`config.mk`:
```
export PLATFORM = ihp-sg13g2
export DESIGN_NAME = byte_striping
export DESIGN_NICKNAME = d
export VERILOG_FILES = /design/src/rtl/byte_stripe_pkg.sv /design/src/rtl/stripe_lane.sv /design/src/rtl/byte_striping.sv
export SDC_FILE = /design/constraint.sdc
export NUM_CORES = 1
export LEC_CHECK = 0
export BUFFER_PORTS_ARGS = -buffer_cell sg13g2_buf_2
export CORE_MARGIN = 24
export CORE_UTILIZATION = 55
export CTS_CLUSTER_SIZE = 5
export DETAILED_ROUTE_END_ITERATION = 10
export GPL_ROUTABILITY_DRIVEN = 0
export PLACE_DENSITY = 0.95
export RECOVER_POWER = 100
export SYNTH_ARGS = -nofsm -noshare
export SYNTH_HDL_FRONTEND = slang
export SYNTH_HIERARCHICAL = 1
export SYNTH_SLANG_ARGS = --single-unit
```
`constraint.sdc`:
```
create_clock -name clk_2f -period 2.7 [get_ports clk_2f]
set_input_delay 0.54 -clock clk_2f [delete_from_list [all_inputs] [get_ports clk_2f]]
set_output_delay 0.54 -clock clk_2f [all_outputs]
set_load 0.03 [all_outputs]
```
`src/rtl/byte_stripe_pkg.sv`:
```
// Shared definitions for the byte striping / un-striping pair: default widths,
// lane indices and the per-lane byte counter width.
package byte_stripe_pkg;

    localparam int unsigned DEF_WIDTH = 8;
    localparam int unsigned DEF_HOLD  = 2;
    localparam int unsigned CNT_W     = 8;

    typedef enum logic {
        LANE0 = 1'b0,
        LANE1 = 1'b1
    } lane_e;

endpackage

```
`src/rtl/stripe_lane.sv`:
```
// One striping lane: data register, valid flag stretched by a hold counter,
// and a wrapping count of bytes written.
module stripe_lane
    import byte_stripe_pkg::*;
#(
    parameter int unsigned WIDTH = DEF_WIDTH,
    parameter int unsigned HOLD  = DEF_HOLD
) (
    input  logic             clk,
    input  logic             reset,
    input  logic             wr_en,
    input  logic [WIDTH-1:0] wr_data,
    output logic [WIDTH-1:0] data,
    output logic             valid,
    output logic [CNT_W-1:0] count
);

    localparam int unsigned     HW        = (HOLD > 1) ? $clog2(HOLD) : 1;
    localparam logic [HW-1:0]   HOLD_LOAD = HW'(HOLD - 1);

    logic [HW-1:0] hold;

    always_ff @(posedge clk) begin
        if (reset) begin
            data  <= '0;
            valid <= 1'b0;
            hold  <= '0;
            count <= '0;
        end else if (wr_en) begin
            data  <= wr_data;
            valid <= 1'b1;
            hold  <= HOLD_LOAD;
            count <= count + 1'b1;
        end else if (hold != '0) begin
            // data is never cleared; only the qualifier times out
            hold  <= hold - 1'b1;
            valid <= 1'b1;
        end else begin
            valid <= 1'b0;
        end
    end

endmodule

```
`src/rtl/byte_striping.sv`:
```
// Distributes a serial byte stream alternately over two lanes; flush realigns
// the lane pointer so the next byte lands on lane 0.
module byte_striping
    import byte_stripe_pkg::*;
#(
    parameter int unsigned WIDTH = DEF_WIDTH,
    parameter int unsigned HOLD  = DEF_HOLD
) (
    input  logic             clk_2f,
    input  logic             reset,
    input  logic [WIDTH-1:0] data_in,
    input  logic             valid_in,
    input  logic             flush,
    output logic [WIDTH-1:0] lane_0,
    output logic [WIDTH-1:0] lane_1,
    output logic             valid_0,
    output logic             valid_1,
    output logic [CNT_W-1:0] count_0,
    output logic [CNT_W-1:0] count_1
);

    lane_e sel;
    lane_e sel_next;
    logic  wr_en_0;
    logic  wr_en_1;

    always_ff @(posedge clk_2f) begin
        if (reset) begin
            sel <= LANE0;
        end else begin
            sel <= sel_next;
        end
    end

    // A flushed write is forced onto lane 0, so the following byte goes to lane 1.
    always_comb begin
        sel_next = sel;
        wr_en_0  = 1'b0;
        wr_en_1  = 1'b0;
        if (valid_in) begin
            if (flush || (sel == LANE0)) begin
                wr_en_0  = 1'b1;
                sel_next = LANE1;
            end else begin
                wr_en_1  = 1'b1;
                sel_next = LANE0;
            end
        end else if (flush) begin
            sel_next = LANE0;
        end
    end

    stripe_lane #(
        .WIDTH (WIDTH),
        .HOLD  (HOLD)
    ) u_lane_0 (
        .clk     (clk_2f),
        .reset   (reset),
        .wr_en   (wr_en_0),
        .wr_data (data_in),
        .data    (lane_0),
        .valid   (valid_0),
        .count   (count_0)
    );

    stripe_lane #(
        .WIDTH (WIDTH),
        .HOLD  (HOLD)
    ) u_lane_1 (
        .clk     (clk_2f),
        .reset   (reset),
        .wr_en   (wr_en_1),
        .wr_data (data_in),
        .data    (lane_1),
        .valid   (valid_1),
        .count   (count_1)
    );

endmodule
```
==> flow_results.org, run 1 <==
** Global route
- The via count of the first global-routing pass came to 1294.
- Global routing consumed, over all layers together, between 5 and 6% of the routing resources.
- Entering global routing, the biggest net connects 9 pins.
- Global-route congestion overflow total :: 0
- The first global-routing pass estimated between 8000 and 9000 um of wire.
- The initial antenna violation count was 0.

** Floorplanning
- Overall die area :: 14900 um^2
- From bottom edge to top edge, the die measures ~120 um.
- After floorplanning, the core was divided into 18 placement rows.
- The floorplan step set the die width to 122 um.
- Number of tap cells added at floorplan :: 0
- Initial Utilization :: 59.8%
- Core area :: 5030 um^2
- between 40 and 50 I/O pins were placed.

** Pwr
- Worst vdd ir :: a little over 0.003 V
- LEAKAGE :: around 94 nW
- Power density cells :: between 200 and 300 nW/um^2
- Post-route total power :: 1.07 mW

** Timing
- Share of the clock period used by the worst path :: between 50% and 60%
- The number of max-fanout violations in the final report is 0.
- The final max-slew violation count was 0.
- Setup total negative slack on the finished layout was measured at 0 ns.
- Setup repair after global routing left no endpoint under its margin.
- Total count of hold-check failures in the final report :: 0
- Shortest period the worst path allows :: around 1.4 ns
- Hold is met by 0.284 ns.
- Relative slew slack :: between 80% and 90%
- Setup-failing EPs final :: 0
- Max Clk Rate :: 0.695 GHz
- Clock skew on the completed layout was measured at between 0.003 and 0.004 ns.
- Worst-Margin Slew :: around 0.29 ns

** Route
- After detailed routing, the average wire length per cell comes to 20.3 um.
- After detailed routing, the number of remaining DRC violations is 0.
- Before antenna repair, the detailed router went through 4 iterations.
- Once detail routing completed, the nets flagged for antenna violations numbered 0.
- Detailed routing placed a total of approximately 2300 um of wire on Metal3.
- Detailed-routing wirelength on Metal2 :: around 2900 um
- After the first detailed-routing iteration, the DRC count stood at 55.
- The routed layout has approximately 1300 vias.
- Via count normalized by instance count :: between 4 and 5
- Routed length on Metal4 :: roughly 27 um
- After detailed routing, the total wire length is roughly 5200 um.

** Cells and area
- Fraction of layout instances using a drive strength above 1 :: under 10%
- Relative to the synthesized area, the layout overhead comes to 24.3%.
- After filler insertion, the fill cell instance count of the layout stands at 253.
- Count of antenna diodes in the layout :: 0
- Cell Count, Final, Fillers Out :: between 200 and 300
- Final layout net count :: 270

** Setup path
- In this run the worst path has a maximum fanout of 6.
- Req. time, crit path :: around 2.8 ns
- Startpoint type of the worst setup path :: input port
- In this run the register-to-register setup slack is approximately 1.4 ns.
- R2r worst-path depth :: 6
- The endpoint identified for the worst register-to-register timing path is u_lane_1/count[7].
- Worst Setup Path Type :: in2reg
- Following the worst setup path forward leads to its endpoint at u_lane_1/count[7].
- STA puts the critical path data arrival time at 1.52 ns.
- In this run the critical register-to-register path is launched from sel.
- In this run the worst setup path begins at flush.
- Endpoint type of the worst setup path :: flop

** CTS
- Cts bufs inserted :: 9
- Quantity of gates resized following cts :: 0
- The root buffer cell chosen for the clock tree is buf_4.
- Clock sink count :: 37
- Post-CTS Hold Buffers :: 0
- Clock tree from TritonCTS :: done
- After clock tree synthesis, the clock-pin slew on the worst setup and hold paths is about 0.04 ns.
- Clock insertion delay at the later pin of the skew report :: about 0.21 ns
- Post-CTS setup buffer count :: 0
- In this run the deepest clock path goes through 2 buffers.
- Maximum level of the CTS H-tree :: 3

** Placement
- Detail Placement HPWL :: between 4000 and 5000 um
- Cells after DPL :: between 200 and 250
- During placement, the flow inserted port buffers numbering 45.

** Flow run
- Max-cap violations in this run came to 0.

** Synth
- During synthesis, Yosys emitted a total of 5 warnings.
- Synthesis-stage register bit count :: 37
- Cell Area, Synth :: 3010 um^2
- A synthesized cell averages approximately 18 um^2.
- Synthesized instance count :: roughly 170
- Synthesis instantiated 21 different standard cells from the library.
- Sequential share of the synthesized area :: about three fifths

** Status
- Outcome :: finished clean

** Worst hold path
- Worst hold path type :: reg2reg
report_power, final:
| group | internal, mW | switching, mW |
|---|---|---|
| sequential | 0.760 | 0.00599 |
| clock | 0.125 | 0.118 |
| combinational | 0.0226 | 0.0422 |
| total | 0.908 | 0.166 |
routing by layer:
layer	share of wire, %	up-vias	global-route usage, %
Metal2	55	527	13.6
Metal1	-	723	-
Metal3	44	8	7.71
Metal5	0	-	0
Metal4	0.51	0	0
cell usage after synthesis:
master | instances | area, um^2
xor2_1 | 4 | 58.1
dfrbpq_1 | 37 | 1810
and2_1 | 1 | 9.07
mux2_1 | 1 | 18.1
nand3_1 | 4 | 36.3
a21oi_1 | 22 | 200
nand2b_1 | 16 | 145
buf_4 | 2 | 29.0
or4_1 | 2 | 29.0
buf_2 | 4 | 36.3
xnor2_1 | 4 | 58.1
or3_1 | 6 | 76.2
nand4_1 | 4 | 43.5
o21ai_1 | 8 | 72.6
tiehi | 3 | 21.8
nor2b_2 | 1 | 12.7
nor2b_1 | 6 | 54.4
nor2_1 | 13 | 94.3
inv_1 | 2 | 10.9
buf_1 | 4 | 29.0
nand2_1 | 22 | 160
layout make-up:
cell class | instances | area [um^2] | area share (%)
Timing Repair Buffer | 57 | 434 | 11.6
Clock inverter | 3 | 16.3 | 0.437
Tie cell | 37 | 269 | 7.19
Multi-Input combinational cell | 114 | 1060 | 28.5
Inverter | 2 | 10.9 | 0.291
Clock buffer | 9 | 131 | 3.50
Sequential cell | 37 | 1810 | 48.5
placed cells by master (no fill, tap or decap):
master,netlist,routed
mux2_1,1,1
a21oi_1,22,22
tiehi,3,37
buf_1,4,46
nor2b_1,6,7
xnor2_1,4,4
buf_2,4,11
nand4_1,4,4
or3_1,6,6
xor2_1,4,4
o21ai_1,8,8
inv_1,2,5
buf_4,2,9
nand3_1,4,4
nor2_1,13,13
nand2b_1,16,16
dfrbpq_1,37,37
nand2_1,22,22
and2_1,1,1
or4_1,2,2
through the flow:
| step | instance area [um^2] | setup WS, ns | util, % |
|---|---|---|---|
| 3_3_place_gp | 3650 | 1.11 | 72.7 |
| 5_1_grt | 3740 | 1.19 | 74.3 |
| 3_5_place_dp | 3650 | 1.09 | 72.7 |
| 6_report | 3740 | 1.26 | 74.3 |
| 4_1_cts | 3800 | 1.32 | 75.6 |
| 2_1_floorplan | 3250 | 1.45 | - |
how the worst min path moves through the flow:
stage,from,to,cells after the start
after floorplan,u_lane_0/hold,u_lane_0/valid,2
after global placement,u_lane_0/hold,u_lane_0/valid,2
after detailed placement,u_lane_1/hold,u_lane_1/valid,2
after CTS,u_lane_1/hold,u_lane_1/valid,2
final,u_lane_1/hold,u_lane_1/valid,2
after global routing,u_lane_0/hold,u_lane_0/valid,2
kinds of logic after synthesis:
group           after synthesis  synth area share, %
flops                        37                 60.3
other cells                   3                0.724
xor+xnor                      8                 3.86
buf+inv                      12                 3.50
simple gates                 75                 22.0
compound gates               30                 9.05
mux                           1                0.604
worst max-delay path, cell delays in order:
cell	delay [ns]
buf_2	0.06
nor2b_1	0.11
and2_1	0.19
nand4_1	0.22
buf_1	0.17
or3_1	0.16
a21oi_1	0.08
sequential cells by signal, summed over array words and instances, names as in the netlist:
signal,count
u_lane_0/count,8
u_lane_0/data,8
u_lane_1/count,8
u_lane_1/data,8
sel,1
u_lane_0/hold,1
u_lane_0/valid,1
u_lane_1/hold,1
u_lane_1/valid,1
Power figures use the tool's default switching activity.
==> run 2, diff against run 1 <==
--- a/config.mk
+++ b/config.mk
@@ -7,11 +7,11 @@
 export LEC_CHECK = 0
 export BUFFER_PORTS_ARGS = -buffer_cell sg13g2_buf_2
 export CORE_MARGIN = 24
-export CORE_UTILIZATION = 55
+export CORE_UTILIZATION = 47
 export CTS_CLUSTER_SIZE = 5
 export DETAILED_ROUTE_END_ITERATION = 10
 export GPL_ROUTABILITY_DRIVEN = 0
-export PLACE_DENSITY = 0.95
+export PLACE_DENSITY = 0.88
 export RECOVER_POWER = 100
 export SYNTH_ARGS = -nofsm -noshare
 export SYNTH_HDL_FRONTEND = slang
==> constraint.sdc (replaced) <==
create_clock -name clk_2f -period 1.3 [get_ports clk_2f]
set_input_delay 0.26 -clock clk_2f [delete_from_list [all_inputs] [get_ports clk_2f]]
set_output_delay 0.26 -clock clk_2f [all_outputs]
set_load 0.03 [all_outputs]
==> flow_results.org, run 2 (synthesized netlist as in run 1, its figures left out) <==
** Route
- Detailed-route via count :: 1296 (+3.0%)
- Signal routing reaches up to Metal4.
- Drt pass-1 iters :: 4 (unchanged)
- Detailed-routing wirelength on Metal2 :: 3250 um (+12%)
- The ratio of routed vias to standard cells is 4.91 (+1.1%).
- The total length of routed Metal4 wires is 57 um (+110%).
- The post-route antenna net violation count is 0 (unchanged).
- The remaining design rule violation count is 0 (unchanged).
- The violation count after the first detailed-route iteration was 62 (+13%).
- Total length of routed Metal3 wires :: 2240 um (-4.1%)
- Wire per inst :: 21.0 um (+3.6%)
- The wire length after detailed routing is 5540 um (+5.6%).

** Floorplanning
- The starting utilization of the core area came to 49.9% (-9.9 points).
- Num ports :: 46 (unchanged)
- Core area :: 6020 um^2 (+20%)
- The total die area was 16400 um^2 (+10%).
- Floorplan die height :: 128 um (+5.0%)
- Die boundary width :: 128 um (+5.0%)
- The row count is 20 (+2).
- Number of tap cells added at floorplan :: 0 (unchanged)

** Setup path
- Startpoint type of the worst setup path :: flop
- The critical path is of the reg2reg type.
- The arrival time of the worst setup path is 1.18 ns (-0.34 ns).
- Endpoint type of the worst setup path :: flop
- Largest fanout on the critical path :: 8 (+2)
- The critical path required time was 1.39 ns (-1.39 ns).

** Cells and area
- The footprint of the flip-flops and latches is 1810 um^2 (unchanged).
- Most common library cell in the layout ignoring fill and taps :: buf_1
- Fraction of layout instances using a drive strength above 1 :: 8.71% (+0.99 points)
- The final core utilization was 62.7% (-12 points).
- In the layout the commonest cells are 49 x buf_1, 37 x dfrbpq_1, 37 x tiehi, 22 x nand2_1, 22 x a21oi_1.
- Final layout net count :: 275 (+1.9%)
- Count of antenna diodes in the layout :: 0 (unchanged)
- From synthesis to final layout, the design area changed by 25.7%.
- Area taken by multi-input logic gates :: 1070 um^2 (+0.34%)
- Number of filler instances in the final layout :: 342 (+35%)

** Timing
- Sum Neg Setup Slack :: 0 ns (unchanged)
- The number of max-fanout violations in the final report came to 0 (unchanged).
- Of the available clock period, the critical path in the final layout requires about 83%.
- Worst-Margin Slew :: 0.163 ns (-0.124 ns)
- Unrepaired setup endpoints after global routing :: false
- The number of failing setup endpoints in the final timing report is 0 (unchanged).
- Total count of hold-check failures in the final report :: 0 (unchanged)
- Maximum clock skew at final layout :: 0.00303 ns (-0.000553 ns)
- The worst path in the final design needs a cycle of ~1.1 ns, including I/O delays and setup.
- Final Max Tran Viols :: 0 (unchanged)
- Static timing analysis puts the maximum clock frequency at between 0.9 and 1 GHz.
- Relative slew slack :: 93.5% (+5.0 points)

** Pwr
- Worst vdd ir :: 0.00248 V (-18%)
- The cell leakage power is 152 nW (+62%).
- The total power density per cell area came to 591 nW/um^2 (+110%).
- Post-route total power :: 2.24 mW (+110%)

** Global route
- Largest net degree at the start of global routing :: 9 (unchanged)
- Antenna violations before repair :: 0 (unchanged)
- Global-route wire length before repair :: 8730 um (+7.0%)
- Global-route congestion overflow total :: 0 (unchanged)
- The all-layer global routing usage came to 4.89% (-0.26 points).
- The via count of the first global-routing pass is 1364 (+5.4%).

** CTS
- Clock insertion delay at the later pin of the skew report :: 0.22 ns (about the same)
- Cts bufs inserted :: 9 (unchanged)
- The maximum root-to-sink buffer count was 2 (unchanged).
- The clock sink count is 37 (unchanged).
- Post-CTS setup buffer count :: 0 (unchanged)
- The count of instances resized after the clock tree is built was 0 (unchanged).
- Clock transition at path regs :: 0.04 ns (about the same)
- The H-tree depth reported by CTS was 3 (unchanged).
- Clock tree from TritonCTS :: done
- Clock tree root buffer cell :: buf_4
- The count of hold buffers inserted by post-cts repair was 0 (unchanged).

** Placement
- IO Port Bufs :: 45 (unchanged)
- The post-DP HPWL is 4520 um (+5.8%).

** Worst hold path
- In this run the worst hold path is classified as in2reg.

** Flow run
- Maxcap violations :: 0 (unchanged)

** Status
- Outcome :: finished clean
[run 2: cell types whose count changed in the layout (fill, tap and decap cells not counted)]
cell	delta
buf_1	+3
buf_2	+2
nor2b_1	-1
nor2b_2	+1
[run 2: power by group]
group          internal (mW)  switching, mW
Sequential              1.58         0.0135
Combinational         0.0495         0.0895
Clock                  0.260          0.244
[run 2: worst paths after layout]
check                start          endpoint  slack [ns]  cells past startpoint
max                    sel  u_lane_0/data[1]        0.22                      7
min             data_in[4]  u_lane_0/data[4]        0.23                      3
max reg2reg            sel  u_lane_0/data[1]        0.22                      7
min reg2reg  u_lane_1/hold    u_lane_1/valid        0.29                      2
[run 2: critical path, cell delays in order (launching register included)]
cell      delay [ns]
dfrbpq_1        0.17
nor2b_2         0.09
nor2b_1         0.07
buf_1           0.14
buf_2           0.15
buf_1           0.16
nand2b_1        0.11
a21oi_1         0.07
[run 2: routing by layer]
layer,vias up,track usage (%)
Metal1,736,-
Metal2,546,13.3
Metal3,14,7.01
Metal4,0,0
Metal5,-,0
[run 2: final cells by class]
class,count,area share [%]
Clock buffer,9,3.46
Tie cell,37,7.11
Clock inverter,3,0.432
Timing Repair Buffer,62,12.5
Inverter,2,0.288
Multi-Input combinational cell,114,28.2
Sequential cell,37,48.0
[run 2: per-stage QoR]
stage	setup slack (ns)	instances	instance area (um^2)	hold WS [ns]
final	0.217	264	3780	0.226
after global routing	0.104	264	3780	0.214
after CTS	0.213	264	3840	0.214
after detailed placement	0.101	252	3690	0.280
after global placement	0.168	252	3690	0.273
after floorplan	0.327	200	3250	0.265
==> run 3, diff against run 2 <==
--- a/config.mk
+++ b/config.mk
@@ -7,11 +7,11 @@
 export LEC_CHECK = 0
 export BUFFER_PORTS_ARGS = -buffer_cell sg13g2_buf_2
 export CORE_MARGIN = 24
-export CORE_UTILIZATION = 47
+export CORE_UTILIZATION = 52
 export CTS_CLUSTER_SIZE = 5
 export DETAILED_ROUTE_END_ITERATION = 10
 export GPL_ROUTABILITY_DRIVEN = 0
-export PLACE_DENSITY = 0.88
+export PLACE_DENSITY = 0.92
 export RECOVER_POWER = 100
 export SYNTH_ARGS = -nofsm -noshare
 export SYNTH_HDL_FRONTEND = slang
==> constraint.sdc (replaced) <==
create_clock -name clk_2f -period 1 [get_ports clk_2f]
set_input_delay 0.2 -clock clk_2f [delete_from_list [all_inputs] [get_ports clk_2f]]
set_output_delay 0.2 -clock clk_2f [all_outputs]
set_load 0.03 [all_outputs]
==> flow_results.org, run 3 (synthesized netlist as in run 1, its figures left out) <==
** Status
- Outcome :: finished, violations left
- Violations in the final reports :: setup timing

** CTS
- Clock sink count :: 37 (unchanged)
- The clock transition at the registers of the reported paths was 0.04 ns (about the same).
- Clock tree from TritonCTS :: done
- The H-tree depth reported by CTS was 3 (unchanged).
- Cts bufs inserted :: 9 (unchanged)
- The maximum root-to-sink buffer count was 2 (unchanged).
- The clock insertion delay at the later pin of the skew report was 0.22 ns (about the same).
- Clock tree root buffer cell :: buf_4

** Floorplanning
- Die boundary width :: 124 um (-3.1%)
- Floorplan die height :: 124 um (-3.1%)
- The top-level I/O count is 46 (unchanged).
- Overall die area :: 15400 um^2 (-6.1%)
- The well-tap cell count is 0 (unchanged).
- The starting utilization of the core area was 55.2% (+5.3 points).
- The core footprint came to 5450 um^2 (-9.6%).
- Floorplan row count :: 19 (-5.0%)

** Cells and area
- In the layout the commonest cells are 52 x buf_2, 37 x dfrbpq_1, 37 x tiehi, 22 x nand2_1, 21 x a21oi_1.
- The number of nets in the finished design was 278 (+1.1%).
- The number of cells in the finished layout apart from fillers came to 267 (+1.1%).
- The number of antenna repair diodes was 0 (unchanged).
- Area taken by multi-input logic gates :: 1070 um^2 (+0.51%)
- Most common library cell in the layout ignoring fill and taps :: buf_2
- The fill cell total of the finished layout is 258 (-25%).
- Final standard cell area without fillers :: 3920 um^2 (+3.6%)
- Layout Area Growth over Synthesis :: 30.2%
- Sequential Area :: 1810 um^2 (unchanged)
- Fraction of layout instances using a drive strength above 1 :: 25.1% (+16 points)
- Final design utilization :: 71.9% (+9.1 points)

** Setup path
- CP delay by family, top :: simple AND/OR/NAND/NOR gates
- The signal on the critical path passes through nor2b_2, and2_1, nand4_1, buf_4, buf_8, o21ai_1, nand2_1.
- Arrival time reported for the critical path endpoint :: 1.10 ns (-0.08 ns)
- R2r startpoint :: sel
- Startpoint type of the worst setup path :: flop
- The worst register-to-register path ends at u_lane_1/count[4].
- Number of buffers and inverters on the critical path :: 2 (-1)
- The critical path required time was 1.09 ns (-0.30 ns).
- R2r worst-path depth :: 7 (unchanged)
- The biggest cell delay along the critical path came to 0.17 ns (about the same).
- STA classifies the critical path endpoint as a flop.
- Reg-to-reg slack, setup :: -0.01 ns (-0.23 ns)
- The critical path is of the reg2reg type.
- Cell at the slowest stage of the critical path :: dfrbpq_1
- The largest fanout of any net on the critical path came to 8 (unchanged).

** Timing
- The worst slew slack as a fraction of its limit was 94.7% (+1.2 points).
- Total count of hold-check failures in the final report :: 0 (unchanged)
- The setup clock skew after layout came to 0.00433 ns (+0.00130 ns).
- Final Max Tran Viols :: 0 (unchanged)
- The time the final worst path needs with I/O delays and setup came to 1.01 ns (-0.0714 ns).
- The number of failing setup endpoints in the final timing report is 1 (+1).
- Share of the clock period used by the worst path :: 101% (+18 points)
- The maximum clock rate was 0.989 GHz (+7.1%).
- Smallest setup slack after layout :: -0.0115 ns (-0.229 ns)
- The final total negative setup slack came to -0.0115 ns (-0.0115 ns).
- Worst-Margin Slew :: 0.134 ns (-0.0296 ns)
- Max-fanout violation count :: 0 (unchanged)
- Worst hold slack across all endpoints :: 0.164 ns (-0.0621 ns)
- Unrepaired setup endpoints after global routing :: true

** Global route
- The via count of the first global-routing pass came to 1349 (-1.1%).
- The initial antenna violation count came to 0 (unchanged).
- The all-layer global routing usage was 5.15% (+0.26 points).
- Global-route wire length before repair :: 8640 um (-1.1%)
- Global-route congestion overflow total :: 0 (unchanged)
- The largest net degree at the start of global routing was 9 (unchanged).

** Worst hold path
- Worst hold path cell count :: 2 (-1)
- The path class of the tightest hold or removal check is in2reg.
- Hold wc startpoint :: reset
- For hold timing, the worst endpoint is u_lane_1/count[3].

** Pwr
- The sequential fraction of design power was 71.0% (-0.2 points).
- The cell leakage power came to 115 nW (-24%).
- The net switching power is 0.450 mW (+30%).
- The largest voltage drop on the vdd net is 0.00452 V (+82%).
- Clock power share :: 22.4% (about the same)
- Combinational group share of total power :: 6.6% (+0.4 points)
- The internal power of the cells was 2.47 mW (+31%).
- The switching share of power came to 15.4% (-0.087 points).
- Power density cells :: 745 nW/um^2 (+26%)
- Post-route total power :: 2.92 mW (+31%)

** Placement
- The post-detailed-placement cell area came to 3730 um^2 (+0.93%).
- The worst slack at placement came to -0.0540 ns (-0.155 ns).
- The port buffer count was 45 (unchanged).
- Cells after DPL :: 254 (+0.79%)
- The post-DP HPWL is 4550 um (+0.66%).

** Route
- The vias after detailed routing is 1338 (+3.2%).
- Detail Route Antenna Nets :: 0 (unchanged)
- Wire per inst :: 21.0 um (+0.21%)
- Via count normalized by instance count :: 5.01 (+2.1%)
- Count of routing violations after the opening detailed-route iteration :: 55 (-11%)
- Drt pass-1 iters :: 4 (unchanged)
- Final wirelength :: 5620 um (+1.4%)
- The remaining design rule violation count came to 0 (unchanged).

** Flow run
- Maxcap violations :: 0 (unchanged)
## run 3: cell types whose count changed in the layout (fill, tap and decap cells not counted)
cell,previous run,this run
a21oi_1,22,21
buf_2,13,52
buf_1,49,9
a21oi_2,0,1
buf_8,0,1
buf_4,9,12
## run 3: worst max path at each step
stage	slack, ns	cells after the start	to	startpoint
floorplan	0.08	6	u_lane_1/count[7]	sel
global placement	-0.009	6	u_lane_0/data[2]	valid_in
detailed placement	-0.05	6	u_lane_0/data[1]	valid_in
CTS	0.02	6	u_lane_0/data[1]	sel
global route	-0.06	7	u_lane_1/count[4]	sel
finish	-0.01	7	u_lane_1/count[4]	sel
## run 3: per-layer routing
layer / vias up / GRT usage [%] / wire length, um
Metal2: 577 / 13.9 / 3250
Metal1: 741 / - / -
Metal4: 0 / 0 / 51
Metal5: - / 0 / 0
Metal3: 20 / 7.43 / 2310
## run 3: layout make-up
cell class | instances | share of cell area, %
inverters | 2 | 0.278
multi-input cells | 114 | 27.4
clock buffers | 9 | 3.34
flip-flops and latches | 37 | 46.3
tie cells | 37 | 6.86
repair buffers | 65 | 15.4
clock inverters | 3 | 0.417
## run 3: power by group through the flow
stage | clock network, mW | registers (mW) | logic, mW
2_1_floorplan | 0 | 2.13 | 0.0823
3_3_place_gp | 0 | 2.09 | 0.184
3_5_place_dp | 0 | 2.09 | 0.190
4_1_cts | 0.679 | 2.07 | 0.191
5_1_grt | 0.739 | 2.07 | 0.213
6_report | 0.654 | 2.07 | 0.193
## run 3: repair_timing
action | in CTS | in global routing
setup endpoints to repair | 0 | 15
hold buffers | 0 | 0
setup buffers | 0 | 1
gates resized for setup | 0 | 7
